$ cat src/rtl/eth_vlan_strip.sv
// Removes one 802.1Q tag (frame bytes 12..15) from AXI-Stream frames and repacks the remainder.
// Reports the stripped VID/PCP per frame on a status sideband.
module eth_vlan_strip #(
  parameter int unsigned DATA_WIDTH = 64,
  parameter logic [15:0] TPID       = 16'h8100
) (
  input  logic                      clk,
  input  logic                      rst_n,
  input  logic                      cfg_strip_en,
  input  logic [DATA_WIDTH-1:0]     s_axis_tdata,
  input  logic [DATA_WIDTH/8-1:0]   s_axis_tkeep,
  input  logic                      s_axis_tvalid,
  output logic                      s_axis_tready,
  input  logic                      s_axis_tlast,
  output logic [DATA_WIDTH-1:0]     m_axis_tdata,
  output logic [DATA_WIDTH/8-1:0]   m_axis_tkeep,
  output logic                      m_axis_tvalid,
  input  logic                      m_axis_tready,
  output logic                      m_axis_tlast,
  output logic                      stat_valid,
  output logic                      stat_stripped,
  output logic [11:0]               stat_vlan_id,
  output logic [2:0]                stat_pcp,
  output logic [31:0]               stat_strip_count
);

  localparam int unsigned KEEP_W = DATA_WIDTH / 8;
  localparam int unsigned HALF_W = DATA_WIDTH / 2;

  generate
    if (DATA_WIDTH != 64) begin : g_bad_width
      $error("eth_vlan_strip: only DATA_WIDTH == 64 is supported");
    end
  endgenerate

  typedef enum logic [2:0] {
    ST_FIRST,
    ST_SECOND,
    ST_PASS,
    ST_STRIP,
    ST_FLUSH
  } state_t;

  state_t                state;
  logic                  en_q;
  logic                  frame_stripped;
  logic [HALF_W-1:0]     hold;
  logic [11:0]           vid_q;
  logic [2:0]            pcp_q;
  logic [KEEP_W/2-1:0]   flush_keep;

  logic                  s_fire_c;
  logic                  m_fire_c;
  logic                  tag_hit_c;
  logic                  out_free_c;

  // Output register may be reloaded when empty or draining this cycle.
  assign out_free_c    = !m_axis_tvalid || m_axis_tready;
  assign s_axis_tready = out_free_c && (state != ST_FLUSH);
  assign s_fire_c      = s_axis_tvalid && s_axis_tready;
  assign m_fire_c      = m_axis_tvalid && m_axis_tready;

  // Beat 1 lanes 4/5 hold frame bytes 12/13; a full non-last beat 1 guarantees the whole tag is present.
  assign tag_hit_c = en_q && !s_axis_tlast && (s_axis_tkeep == KEEP_W'('1)) &&
                     (s_axis_tdata[39:32] == TPID[15:8]) &&
                     (s_axis_tdata[47:40] == TPID[7:0]);

  always_ff @(posedge clk or negedge rst_n) begin
    if (!rst_n) begin
      state            <= ST_FIRST;
      en_q             <= 1'b0;
      frame_stripped   <= 1'b0;
      hold             <= '0;
      vid_q            <= '0;
      pcp_q            <= '0;
      flush_keep       <= '0;
      m_axis_tdata     <= '0;
      m_axis_tkeep     <= '0;
      m_axis_tvalid    <= 1'b0;
      m_axis_tlast     <= 1'b0;
      stat_valid       <= 1'b0;
      stat_stripped    <= 1'b0;
      stat_vlan_id     <= '0;
      stat_pcp         <= '0;
      stat_strip_count <= '0;
    end else begin
      if (m_fire_c) m_axis_tvalid <= 1'b0;
      stat_valid <= 1'b0;

      unique case (state)
        ST_FIRST: begin
          if (s_fire_c) begin
            m_axis_tdata   <= s_axis_tdata;
            m_axis_tkeep   <= s_axis_tkeep;
            m_axis_tlast   <= s_axis_tlast;
            m_axis_tvalid  <= 1'b1;
            en_q           <= cfg_strip_en;
            frame_stripped <= 1'b0;
            vid_q          <= '0;
            pcp_q          <= '0;
            if (!s_axis_tlast) state <= ST_SECOND;
          end
        end

        ST_SECOND: begin
          if (s_fire_c) begin
            if (tag_hit_c) begin
              vid_q          <= {s_axis_tdata[51:48], s_axis_tdata[63:56]};
              pcp_q          <= s_axis_tdata[55:53];
              hold           <= s_axis_tdata[HALF_W-1:0];
              frame_stripped <= 1'b1;
              state          <= ST_STRIP;
            end else begin
              m_axis_tdata  <= s_axis_tdata;
              m_axis_tkeep  <= s_axis_tkeep;
              m_axis_tlast  <= s_axis_tlast;
              m_axis_tvalid <= 1'b1;
              state         <= s_axis_tlast ? ST_FIRST : ST_PASS;
            end
          end
        end

        ST_PASS: begin
          if (s_fire_c) begin
            m_axis_tdata  <= s_axis_tdata;
            m_axis_tkeep  <= s_axis_tkeep;
            m_axis_tlast  <= s_axis_tlast;
            m_axis_tvalid <= 1'b1;
            if (s_axis_tlast) state <= ST_FIRST;
          end
        end

        ST_STRIP: begin
          // Lower half of each input beat completes the output beat; upper half is carried.
          if (s_fire_c) begin
            m_axis_tdata  <= {s_axis_tdata[HALF_W-1:0], hold};
            hold          <= s_axis_tdata[DATA_WIDTH-1:HALF_W];
            m_axis_tvalid <= 1'b1;
            if (!s_axis_tlast) begin
              m_axis_tkeep <= KEEP_W'('1);
              m_axis_tlast <= 1'b0;
            end else if (!s_axis_tkeep[KEEP_W/2]) begin
              m_axis_tkeep <= {s_axis_tkeep[KEEP_W/2-1:0], (KEEP_W/2)'('1)};
              m_axis_tlast <= 1'b1;
              state        <= ST_FIRST;
            end else begin
              m_axis_tkeep <= KEEP_W'('1);
              m_axis_tlast <= 1'b0;
              flush_keep   <= s_axis_tkeep[KEEP_W-1:KEEP_W/2];
              state        <= ST_FLUSH;
            end
          end
        end

        ST_FLUSH: begin
          // Output tlast is only ever set here once the trailing beat has been loaded.
          if (m_fire_c && m_axis_tlast) begin
            state <= ST_FIRST;
          end else if (out_free_c && !m_axis_tlast) begin
            m_axis_tdata  <= {HALF_W'(0), hold};
            m_axis_tkeep  <= {(KEEP_W/2)'(0), flush_keep};
            m_axis_tlast  <= 1'b1;
            m_axis_tvalid <= 1'b1;
          end
        end

        default: state <= ST_FIRST;
      endcase

      // Frame status: reads the pre-update frame flags, so a new beat 0 in the same cycle is harmless.
      if (m_fire_c && m_axis_tlast) begin
        stat_valid    <= 1'b1;
        stat_stripped <= frame_stripped;
        stat_vlan_id  <= vid_q;
        stat_pcp      <= pcp_q;
        if (frame_stripped && (stat_strip_count != 32'hFFFF_FFFF))
          stat_strip_count <= stat_strip_count + 32'd1;
      end
    end
  end

endmodule

$ cat config.mk
export PLATFORM = ihp-sg13g2
export DESIGN_NAME = eth_vlan_strip
export DESIGN_NICKNAME = d
export VERILOG_FILES = /design/src/rtl/eth_vlan_strip.sv
export SDC_FILE = /design/constraint.sdc
export NUM_CORES = 1
export LEC_CHECK = 0
export ABC_AREA = 1
export BUFFER_PORTS_ARGS = -buffer_cell sg13g2_buf_2
export CAP_MARGIN = 20
export CORE_MARGIN = 35
export CORE_UTILIZATION = 40
export CTS_CLUSTER_DIAMETER = 150
export CTS_CLUSTER_SIZE = 7
export DETAILED_ROUTE_END_ITERATION = 12
export MAX_ROUTING_LAYER = Metal4
export PLACE_DENSITY = 0.6
export SYNTH_ARGS = -nofsm -noshare
export SYNTH_HDL_FRONTEND = slang
export SYNTH_SLANG_ARGS = --single-unit
$ cat constraint.sdc
create_clock -name clk -period 3 [get_ports clk]
set_input_delay 0 -clock clk [delete_from_list [all_inputs] [get_ports clk]]
set_output_delay 0 -clock clk [all_outputs]
set_load 0.005 [all_outputs]
=== Word-level counts from Yosys, hierarchy flattened ===
Index checks and enable logic that the tools add are counted.

* Register bits after elaboration: 179
* Input port bits: 78
* Output and inout bits: 124
* Logic and storage cells: 127

* Add/sub/neg operators: 1
* Equality and inequality tests: 21
* Muxes and demuxes: 61
* Reduce and logical (&&, ||, !) cells: 28

{| class="wikitable"
|+ Operator list
! operator !! count
|-
| 64-bit 2-to-1 mux || 6
|-
| 64-bit one-hot mux with 4 select lines || 1
|-
| 32-bit 2-to-1 mux || 3
|-
| 8-bit 2-to-1 mux || 8
|-
| 32-bit one-hot mux with 2 select lines || 1
|-
| 12-bit 2-to-1 mux || 3
|-
| 3-bit 2-to-1 mux || 12
|-
| 32-bit by 1-bit adder with 32-bit output (second input constant) || 1
|-
| 32-bit inequality test (second input constant) || 1
|-
| 8-bit one-hot mux with 4 select lines || 1
|-
| 2-bit inequality test (second input constant) || 12
|-
| 12-bit one-hot mux with 2 select lines || 1
|-
| 1-bit 2-to-1 mux || 18
|-
| 8-bit == test (second input constant) || 2
|-
| 3-bit one-hot mux with 5 select lines || 1
|-
| 4-bit AND reduction || 3
|-
| 1-bit logical AND || 10
|-
| 8-bit zero test || 1
|-
| 8-bit AND reduction || 1
|-
| 7-bit AND reduction || 1
|-
| 3-bit by 2-bit == test with 1-bit output (second input constant) || 2
|-
| 3-bit one-hot mux with 2 select lines || 1
|-
| 2-bit 2-to-1 mux || 2
|-
| 1-bit one-hot mux with 4 select lines || 1
|-
| 14 further kinds || 18
|}

=== Depth between registers and ports, before layout ===
Gate-level depths: netlist (run 1).

* Depth after elaboration: 8
* Depth in mapped cells: 15
* Mapped depth without buffers: 15

=== Least setup slack after synthesis (run 1) ===
Ideal clock, no wire load.

* Kind: reg2reg
* From: reg stat_strip_count[0]
* To: reg stat_strip_count[25]
* Setup time: 125 ps
* Arrival time: 2132 ps
* Required time: 2875 ps
* Setup slack: 743 ps
* Cell stages (with the launch flop): 16
* Buffers on the path: 2
* Period minus slack after synthesis: 2257 ps
* Cell sequence: dfrbpq_1 -> nand2_2 -> nor3_2 -> nand4_1 -> nor3_2 -> nand4_1 -> nor3_2 -> nand4_1 -> nor3_2 -> nand4_1 -> nor3_2 -> nand3_1 -> buf_4 -> buf_4 -> nand2_1 -> xnor2_1

* Cells in the longest elaborated chain, start to end: 3
* Elaborated cells between the ends (all ways): 4
* Classes of those cells: 1 x add/sub; 1 x eq/ne; 2 x reduce/logical

{| class="wikitable"
|+ RTL lines
! item !! line !! text
|-
| start, declared || 24 || <nowiki>output logic [31:0] stat_strip_count</nowiki>
|-
| start signal, assigned || 177 || <nowiki>stat_strip_count <= stat_strip_count + 32'd1;</nowiki>
|-
| parallel branches: the longest is 3 deep, another holds 32-bit by 1-bit adder with 32-bit output || - ||
|}

Parallel ways; which one is timed is not known.
A chain may end at the register's enable or synchronous reset.

=== Worst setup path after layout (run 1) ===
* From: reg stat_strip_count[0]
* To: reg stat_strip_count[12]

Same word-level chain as after synthesis.

==> run metrics, run 1 <==
status=complete, but fails checks; failing checks=fanout limit; Tcrit/Tclk final=89.6%; Cells after Synth=939; largest family of logic cells by synthesized area=simple AND/OR/NAND/NOR gates; simple-gate share of the synthesized area=17.0%; ys flop type=dfrbpq_1; Worst slew margin=81.5%; Die W=266 um; Seq/Total Area, Yosys=57.3%; Worst-Margin Slew=463 ps; Cell variety after synth=24; cts bufs inserted=49; Die Footprint=70600 um2; Worst Hold Class=in2async; Core Rows=51; # Taps=0; ratio of cells with drive above 1 in the final layout=19.1%; DR DRC count=0; Pleak=1210 nW; Initial Util=40.7%; Routed WL=40700 um; I/O Pins=202; area grow syn2layout=35.1%; maximum vdd drop=8570 uV; Metal3 WL post-DR=18400 um; Total GRT Usage=10.3%; Worst Skew=4.98 ps; synth warn=1; DP Wirelength=31200 um; Post-DRT Antenna Nets=0; DP Area=17500 um2; Worst Path Required=3250 ps; Pwr Density=420 nW/um2; Synth area leader=dfrbpq_1; first-pass GRT wire length=59800 um; Diodes inserted=0; final net count=1423; antenna violations before repair=0; Root Buffer Master=buf_8; xor and xnor fraction of the mapped netlist area=1.99%; number of global-route vias before repair=8223; DR WL/cell=30.0 um; GP Congestion=0.710; pin count of the biggest net entering global routing=17; first drt pass iteration count=5; type of element capturing the critical path=register; compound-cell area share of the yosys netlist=15.0%; die height=266 um; DR vias/cell=5.80; crit path time final=2690 ps; max-cap viol count=0; Max Clock Freq=372 MHz; crit-path max FO=8; Arrival @ worst endpoint=2940 ps; Mean Syn Cell Area=16.3 um2; Core ar.=37700 um2; mux share of post-synthesis cell area=2.73%; Final Hold Vio Count=0; post_cts resized=0; Clock Sinks=179; syn nets=1017; Worst setup SP type=register; critical path type=reg2reg; synth cell count leaders=185 x nand2_1, 179 x dfrbpq_1, 165 x o21ai_1; Worst-Skew Late Latency=370 ps; Worst-path clk slew=30 ps; max-slew violations=0; clock tree from TritonCTS=built; final setup vio count=0; synth top area cells=dfrbpq_1 57%, o21ai_1 9.8%, nand2_1 8.8%, inv_1 3.1%, mux2_1 2.7%; remaining global-route overflow=0; wl on Metal2=21500 um; Clock Tree Buf Depth=3; PortBufs=201; Syn Std Cell Area=15300 um2; worst hold slack=39.1 ps; final instance area=20700 um2; CTS H-tree lvls=5; most numerous cell in the Yosys netlist=nand2_1; max-fanout violation count=1; number of synthesized register bits=179; post-route setup TNS=0 ps; Metal4 WL post-DR=769 um; Initial DRC Count=467; unrepaired setup endpoints after global routing=false; Yosys top cell area share=57.3%; DR vias=7861
[registers in the layout, summed over array words and instances, names as in the netlist]
signal / flops
hold: 32
m_axis_tlast: 1
state: 3
en_q: 1
stat_strip_count: 32
stat_stripped: 1
m_axis_tdata: 64
m_axis_tkeep: 8
vid_q: 12
m_axis_tvalid: 1
stat_vlan_id: 12
stat_pcp: 3
pcp_q: 3
flush_keep: 4
frame_stripped: 1
stat_valid: 1
[repair_timing]
item                                    CTS  global route
hold buffers                             98             0
endpoints found under the setup margin    0             7
endpoints found under the hold margin   129             0
setup buffers                             0             2
[area by class of cell]
type,instances,area [um2]
clock buffer,49,1500
multi-input combinational,615,5620
sequential,179,8770
inverter,86,468
clock inverter,13,70.8
timing repair buffer,414,4260
fill,2073,17000
[placed cells by master (no fill, tap or decap), types with 35 or more instances in the layout]
cell type and instances:
o21ai_1 165, a22oi_1 35, nor2_1 50, inv_1 99
nand2_1 185, dfrbpq_1 179, buf_2 204, buf_1 112
dlygate4sd3_1 98, a21oi_1 42
[path summary, 6_finish.rpt]
path	from	endpoint	slack [ps]	cells after the start
max in group asynchronous	rst_n	hold[22]$_DFFE_PN0P_	2120	5
min in group clk	s_axis_tdata[50]	vid_q[10]$_DFFE_PN0P_	210	4
hold / removal	rst_n	m_axis_tkeep[4]$_DFFE_PN0P_	40	2
setup reg to reg	stat_strip_count[0]$_DFFE_PN0P_	stat_strip_count[12]$_DFFE_PN0P_	310	16
hold reg to reg	m_axis_tdata[26]$_DFFE_PN0P_	m_axis_tdata[26]$_DFFE_PN0P_	290	2
setup / recovery	stat_strip_count[0]$_DFFE_PN0P_	stat_strip_count[12]$_DFFE_PN0P_	310	16
[cell families after synthesis]
family	count (synthesis)
and+or+nand+nor	326
AOI/OAI and AO/OA	245
DFF	179
buffers and inverters	145
muxes	23
xor gates and xnor gates	21
[per-stage QoR]
step	util, %	cells	setup WS (ps)	total power [W]
floorplan	-	939	743	0.00530
global placement	46.5	1194	423	0.00616
detailed placement	46.5	1194	283	0.00619
CTS	54.9	1354	270	0.00874
global route	55.0	1356	8.82	0.00909
finish	55.0	1356	313	0.00870
[routing by layer]
layer	part of all wire (%)	GRT usage (%)	vias up
Metal4	1.9	0.0488	0
Metal5	0	-	-
Metal3	45	12.0	122
Metal1	-	-	4074
Metal2	53	18.4	3665
[where the power goes]
group | internal, W | switching, W
sequential | 0.00425 | 0.000245
clock | 0.00160 | 0.000792
combinational | 0.000833 | 0.000983
total | 0.00668 | 0.00202
[critical path, stage by stage, from the launching register on]
cell	delay, ps
dfrbpq_1	220
nand2_2	90
nor3_2	120
nand4_1	200
nor3_2	120
nand4_1	120
buf_2	110
nor3_2	100
nand4_1	200
nor3_2	180
nand4_1	260
nor3_2	160
nand3_1	130
buf_1	190
buf_1	180
nand2b_1	80
nor2b_1	100
No activity file was read; power rests on OpenSTA's default activity.
==> run 2, diff against run 1 <==
- PLACE_DENSITY: 0.6 -> 0.65
- RECOVER_POWER: not set -> 25
==> run metrics, run 2 (synthesis gave the netlist of run 1 again) <==
failing checks=fanout limit; critical path type=reg2reg; DR WL/cell=29.7 um (-1.1%); largest register by flop count=m_axis_tdata; area grow syn2layout=34.6%; antenna violations before repair=0 (unchanged); Worst Path Required=3240 ps (about the same); reg-to-reg endpoint=stat_strip_count[7]$_DFFE_PN0P_; CP delay by family, top=simple AND/OR/NAND/NOR gates; Hold Path Depth=3; CP max stage cell=nand4_1; cts bufs inserted=49 (unchanged); CTS H-tree lvls=5 (unchanged); Worst setup SP type=register; Worst Skew=9.51 ps (+4.53 ps); Diodes inserted=0 (unchanged); DR DRC count=0 (unchanged); final instance area=20600 um2 (-0.42%); Reg2Reg Setup Slack=240 ps (-70 ps); DP Wirelength=31200 um (-0.15%); Clock Sinks=179 (unchanged); Pleak=1210 nW (+0.51%); final setup vio count=0 (unchanged); Clock Tree Buf Depth=3 (unchanged); Final Hold Vio Count=0 (unchanged); ratio of cells with drive above 1 in the final layout=13.7% (-5.4 points); Core ar.=37700 um2 (unchanged); pin count of the biggest net entering global routing=17 (unchanged); Finished Layout Cells=1360 (+0.29%); Routed WL=40400 um (-0.78%); Worst slew margin=84.3% (+2.8 points); status=complete, but fails checks; Core Rows=51 (unchanged); PortBufs=201 (unchanged); Worst-Skew Late Latency=370 ps (about the same); Pwr Density=418 nW/um2 (-0.55%); crit path time final=2760 ps (+74.2 ps); Worst Hold Path EP=en_q$_DFFE_PN0P_; DR vias/cell=5.82 (+0.35%); DR vias=7912 (+0.65%); first drt pass iteration count=4 (-1); Worst Hold Class=in2reg; most used cell, CP=nor3_2; first-pass GRT wire length=58700 um (-1.9%); dpl cells=1196 (+0.17%); Arrival @ worst endpoint=3000 ps (+60 ps); Initial DRC Count=448 (-4.1%); max-slew violations=0 (unchanged); cells along the critical path=nand2_2 > nor3_2 > nand4_1 > nor3_2 > nand4_1 > nor3_2 > nand4_1 > nor3_2 > nand4_1 > buf_2 > nor3_2 > nand3_1 > buf_1 > buf_1 > nand2_1 > nor2b_1; # Taps=0 (unchanged); max-fanout violation count=1 (unchanged); maximum vdd drop=13200 uV (+54%); RR Startpoint=stat_strip_count[1]$_DFFE_PN0P_; Crit path depth=16 (unchanged); hold_sp=cfg_strip_en; post_cts resized=0 (unchanged); die height=266 um (unchanged); crit-path max FO=8 (unchanged); commonest non-fill, non-tap cell in the layout=buf_1; type of element capturing the critical path=register; Tcrit/Tclk final=92.1% (+2.5 points); DP Area=17600 um2 (+0.29%); top flop regs=m_axis_tdata: 64 flops, hold: 32 flops, stat_strip_count: 32 flops; Initial Util=40.7% (unchanged); Total GRT Usage=10.1% (-0.17 points); crit-path max cell delay=240 ps (-20 ps); Die Footprint=70600 um2 (unchanged); max reg flops=64 (unchanged); number of global-route vias before repair=8044 (-2.2%); final net count=1427 (+0.28%); Worst-path clk slew=30 ps (about the same); GP Congestion=0.692 (-2.5%); max-cap viol count=0 (unchanged); Worst-Margin Slew=394 ps (-69.3 ps); Post-DRT Antenna Nets=0 (unchanged); Max Clock Freq=362 MHz (-2.7%); Root Buffer Master=buf_8; Die W=266 um (unchanged); remaining global-route overflow=0 (unchanged); Buffers & Inverters on Critical Path=3 (unchanged); Register-to-Register Path Depth=16 (unchanged); most frequent cells in the layout=190 x buf_1, 185 x nand2_1, 179 x dfrbpq_1; I/O Pins=202 (unchanged); clock tree from TritonCTS=built
[run 2: worst register-to-register path, stage delays in order (launching register included)]
cell      delay [ps]
dfrbpq_1         220
nand2_2           90
nor3_2           140
nand4_1          190
nor3_2           180
nand4_1          240
nor3_2           140
nand4_1          200
nor3_2           190
nand4_1          140
buf_2            110
nor3_2           100
nand3_1          130
buf_1            170
buf_1            190
nand2_1           90
nor2b_1          110
[run 2: power breakdown]
part	switching (W)	total, W	internal (W)
Sequential	0.000229	0.00448	0.00425
Combinational	0.000991	0.00175	0.000762
Clock	0.000787	0.00238	0.00159
[run 2: timing repair]
item / 4_1_cts / 5_1_grt
endpoints found under the hold margin: 129 / 0
setup buffers: 0 / 5
hold buffers: 97 / 0
endpoints found under the setup margin: 0 / 28
[run 2: layout make-up]
cell class | instances | area (um2)
timing repair buffer | 418 | 4180
multi-input combinational | 615 | 5620
clock inverter | 13 | 70.8
sequential | 179 | 8770
clock buffer | 49 | 1500
inverter | 86 | 468
fill | 2063 | 17100
[run 2: metal layers]
layer	wire, um	share of wire (%)	vias up	track usage, %
Metal2	21800	54	3678	18.6
Metal5	0	0	-	-
Metal3	17700	44	146	11.5
Metal4	876	2.2	0	0
Metal1	-	-	4088	-
[run 2: metrics by stage]
step	worst slack (ps)	total power (W)	TNS [ps]	utilization, %	hold WS [ps]
after global routing	-24.9	0.00901	-28.1	54.7	192
after detailed placement	159	0.00621	0	46.6	215
after floorplan	743	0.00530	0	-	97.0
after global placement	387	0.00618	0	46.6	206
after CTS	148	0.00873	0	55.0	180
final	238	0.00861	0	54.7	216
[run 2: worst max path at each step]
| stage | start | to | slack (ps) |
|---|---|---|---|
| after global placement | stat_strip_count[0]$_DFFE_PN0P_ | stat_strip_count[7]$_DFFE_PN0P_ | 390 |
| final | stat_strip_count[1]$_DFFE_PN0P_ | stat_strip_count[7]$_DFFE_PN0P_ | 240 |
| after detailed placement | stat_strip_count[0]$_DFFE_PN0P_ | stat_strip_count[7]$_DFFE_PN0P_ | 160 |
| after global routing | stat_strip_count[2]$_DFFE_PN0P_ | stat_strip_count[7]$_DFFE_PN0P_ | -20 |
| after CTS | stat_strip_count[1]$_DFFE_PN0P_ | stat_strip_count[7]$_DFFE_PN0P_ | 150 |
| after floorplan | stat_strip_count[0]$_DFFE_PN0P_ | stat_strip_count[25]$_DFFE_PN0P_ | 740 |
==> run 3, diff against run 2 <==
- CORE_ASPECT_RATIO: not set -> 0.5
==> run metrics, run 3 (synthesis gave the netlist of run 1 again) <==
Register-to-Register Path Depth=17 (+1); DR vias=7924 (+0.15%); Pleak=1140 nW (-6.0%); reg-to-reg endpoint=stat_strip_count[4]$_DFFE_PN0P_; commonest non-fill, non-tap cell in the layout=buf_1; number of global-route vias before repair=8147 (+1.3%); Final Hold Vio Count=0 (unchanged); # Taps=0 (unchanged); cts bufs inserted=49 (unchanged); Worst-Margin Slew=618 ps (+224 ps); Initial Util=41.9% (+1.2 points); Clock Sinks=179 (unchanged); Diodes inserted=0 (unchanged); antenna violations before repair=0 (unchanged); failing checks=fanout limit; CTS H-tree lvls=5 (unchanged); clock tree from TritonCTS=built; crit path time final=2760 ps (-6.64 ps); DR DRC count=0 (unchanged); Routed WL=40700 um (+0.72%); I/O Pins=202 (unchanged); DR vias/cell=5.82 (about the same); Reg2Reg Setup Slack=240 ps (about the same); die height=208 um (-22%); DR WL/cell=29.9 um (+0.64%); first drt pass iteration count=4 (unchanged); Max Clock Freq=363 MHz (+0.24%); total chip power=0.00864 W (+0.28%); CP delay by family, top=simple AND/OR/NAND/NOR gates; PortBufs=201 (unchanged); max-cap viol count=0 (unchanged); largest register by flop count=m_axis_tdata; Pwr Density=418 nW/um2 (+0.11%); post-route setup TNS=0 ps (unchanged); Core Rows=35 (-31%); Worst slew margin=75.4% (-8.9 points); Worst-Skew Late Latency=370 ps (about the same); Total GRT Usage=9.85% (-0.28 points); crit-path max FO=8 (unchanged); top flop regs=m_axis_tdata: 64 flops, hold: 32 flops, stat_strip_count: 32 flops; final net count=1428 (+0.070%); crit-path max cell delay=230 ps (about the same); Die Footprint=72200 um2 (+2.4%); cells along the critical path=nand2_2 > nor3_2 > nand4_1 > buf_2 > nor3_2 > nand4_1 > buf_2 > nor3_2 > nand4_1 > nor3_2 > nand4_1 > nor3_2 > nand3_1 > buf_1 > buf_1 > nand2_1 > nor2b_1; crit path to=stat_strip_count[4]$_DFFE_PN0P_; Tcrit/Tclk final=91.8% (-0.22 points); final setup vio count=0 (unchanged); status=complete, but fails checks; CP max stage cell=nand4_1; RR Startpoint=stat_strip_count[0]$_DFFE_PN0P_; ratio of cells with drive above 1 in the final layout=13.1% (-0.60 points); Worst-path clk slew=30 ps (about the same); Clock Tree Buf Depth=3 (unchanged); Root Buffer Master=buf_8; max reg flops=64 (unchanged); max-slew violations=0 (unchanged); Worst Path Required=3240 ps (about the same); pin count of the biggest net entering global routing=17 (unchanged); Die W=347 um (+31%); remaining global-route overflow=0 (unchanged); Worst Hold Class=in2reg; Worst Skew=5.36 ps (-4.15 ps); CP Launch Point=stat_strip_count[0]$_DFFE_PN0P_; critical path type=reg2reg; first-pass GRT wire length=59900 um (+2.0%); most frequent cells in the layout=193 x buf_1, 185 x nand2_1, 179 x dfrbpq_1; Worst setup SP type=register; Arrival @ worst endpoint=3000 ps (about the same); type of element capturing the critical path=register; post_cts resized=0 (unchanged); Crit path depth=17 (+1); Core ar.=36600 um2 (-2.9%); DP Wirelength=30800 um (-1.1%); area grow syn2layout=34.8%; Initial DRC Count=507 (+13%); maximum vdd drop=7220 uV (-45%); Post-DRT Antenna Nets=0 (unchanged); GP Congestion=0.648 (-6.4%); worst hold slack=231 ps (+15.7 ps); max-fanout violation count=1 (unchanged); Buffers & Inverters on Critical Path=4 (+1); most used cell, CP=nor3_2
## run 3: cell types whose count changed in the layout (fill, tap and decap cells not counted), sizes merged
cell	change
buf	-5
dlygate4sd3	+6
## run 3: how the worst min path moves through the flow
| stage | from | endpoint | slack (ps) | cells past startpoint |
|---|---|---|---|---|
| 2_1_floorplan | rst_n | en_q$_DFFE_PN0P_ | 100 | 0 |
| 3_3_place_gp | cfg_strip_en | en_q$_DFFE_PN0P_ | 200 | 2 |
| 3_5_place_dp | cfg_strip_en | en_q$_DFFE_PN0P_ | 200 | 2 |
| 4_1_cts | s_axis_tdata[61] | vid_q[5]$_DFFE_PN0P_ | 210 | 4 |
| 5_1_grt | s_axis_tdata[55] | pcp_q[2]$_DFFE_PN0P_ | 210 | 4 |
| 6_report | s_axis_tdata[55] | pcp_q[2]$_DFFE_PN0P_ | 230 | 4 |
## run 3: cell type report
type,count,area [um2]
clock buffer,49,1500
clock inverter,13,70.8
fill,1995,15900
inverter,86,468
multi-input combinational,615,5620
sequential,179,8770
timing repair buffer,419,4210
## run 3: repair_timing
item                                    in CTS  in global routing
setup buffers                                0                  7
endpoints found under the setup margin       0                 23
hold endpoints to repair                   133                  0
hold buffers                               103                  0
## run 3: per-stage QoR
stage | utilization (%) | instance area (um2) | std cells | worst slack [ps]
2_1_floorplan | - | 15300 | 939 | 743
3_3_place_gp | 47.8 | 17500 | 1189 | 331
3_5_place_dp | 47.8 | 17500 | 1189 | 182
4_1_cts | 56.7 | 20700 | 1354 | 156
5_1_grt | 56.4 | 20600 | 1361 | -0.884
6_report | 56.4 | 20600 | 1361 | 245
## run 3: worst register-to-register path: stages, from the launching register on
cell and delay (ps):
dfrbpq_1 220, nand2_2 90, nor3_2 140, nand4_1 140, buf_2 110, nor3_2 160
nand4_1 140, buf_2 120, nor3_2 100, nand4_1 190, nor3_2 190, nand4_1 230
nor3_2 140, nand3_1 120, buf_1 160, buf_1 180, nand2_1 80, nor2b_1 110
## run 3: power by group
| group | internal, W | total [W] | switching, W |
|---|---|---|---|
| Sequential | 0.00425 | 0.00447 | 0.000228 |
| Combinational | 0.000769 | 0.00177 | 0.000998 |
| Clock | 0.00159 | 0.00239 | 0.000798 |
| Total | 0.00661 | 0.00864 | 0.00202 |
## run 3: per-layer routing
metal	routed length, um	vias up	track usage, %
Metal4	773	0	0.0355
Metal2	24200	3679	19.3
Metal5	0	-	-
Metal1	-	4091	-
Metal3	15700	154	10.1
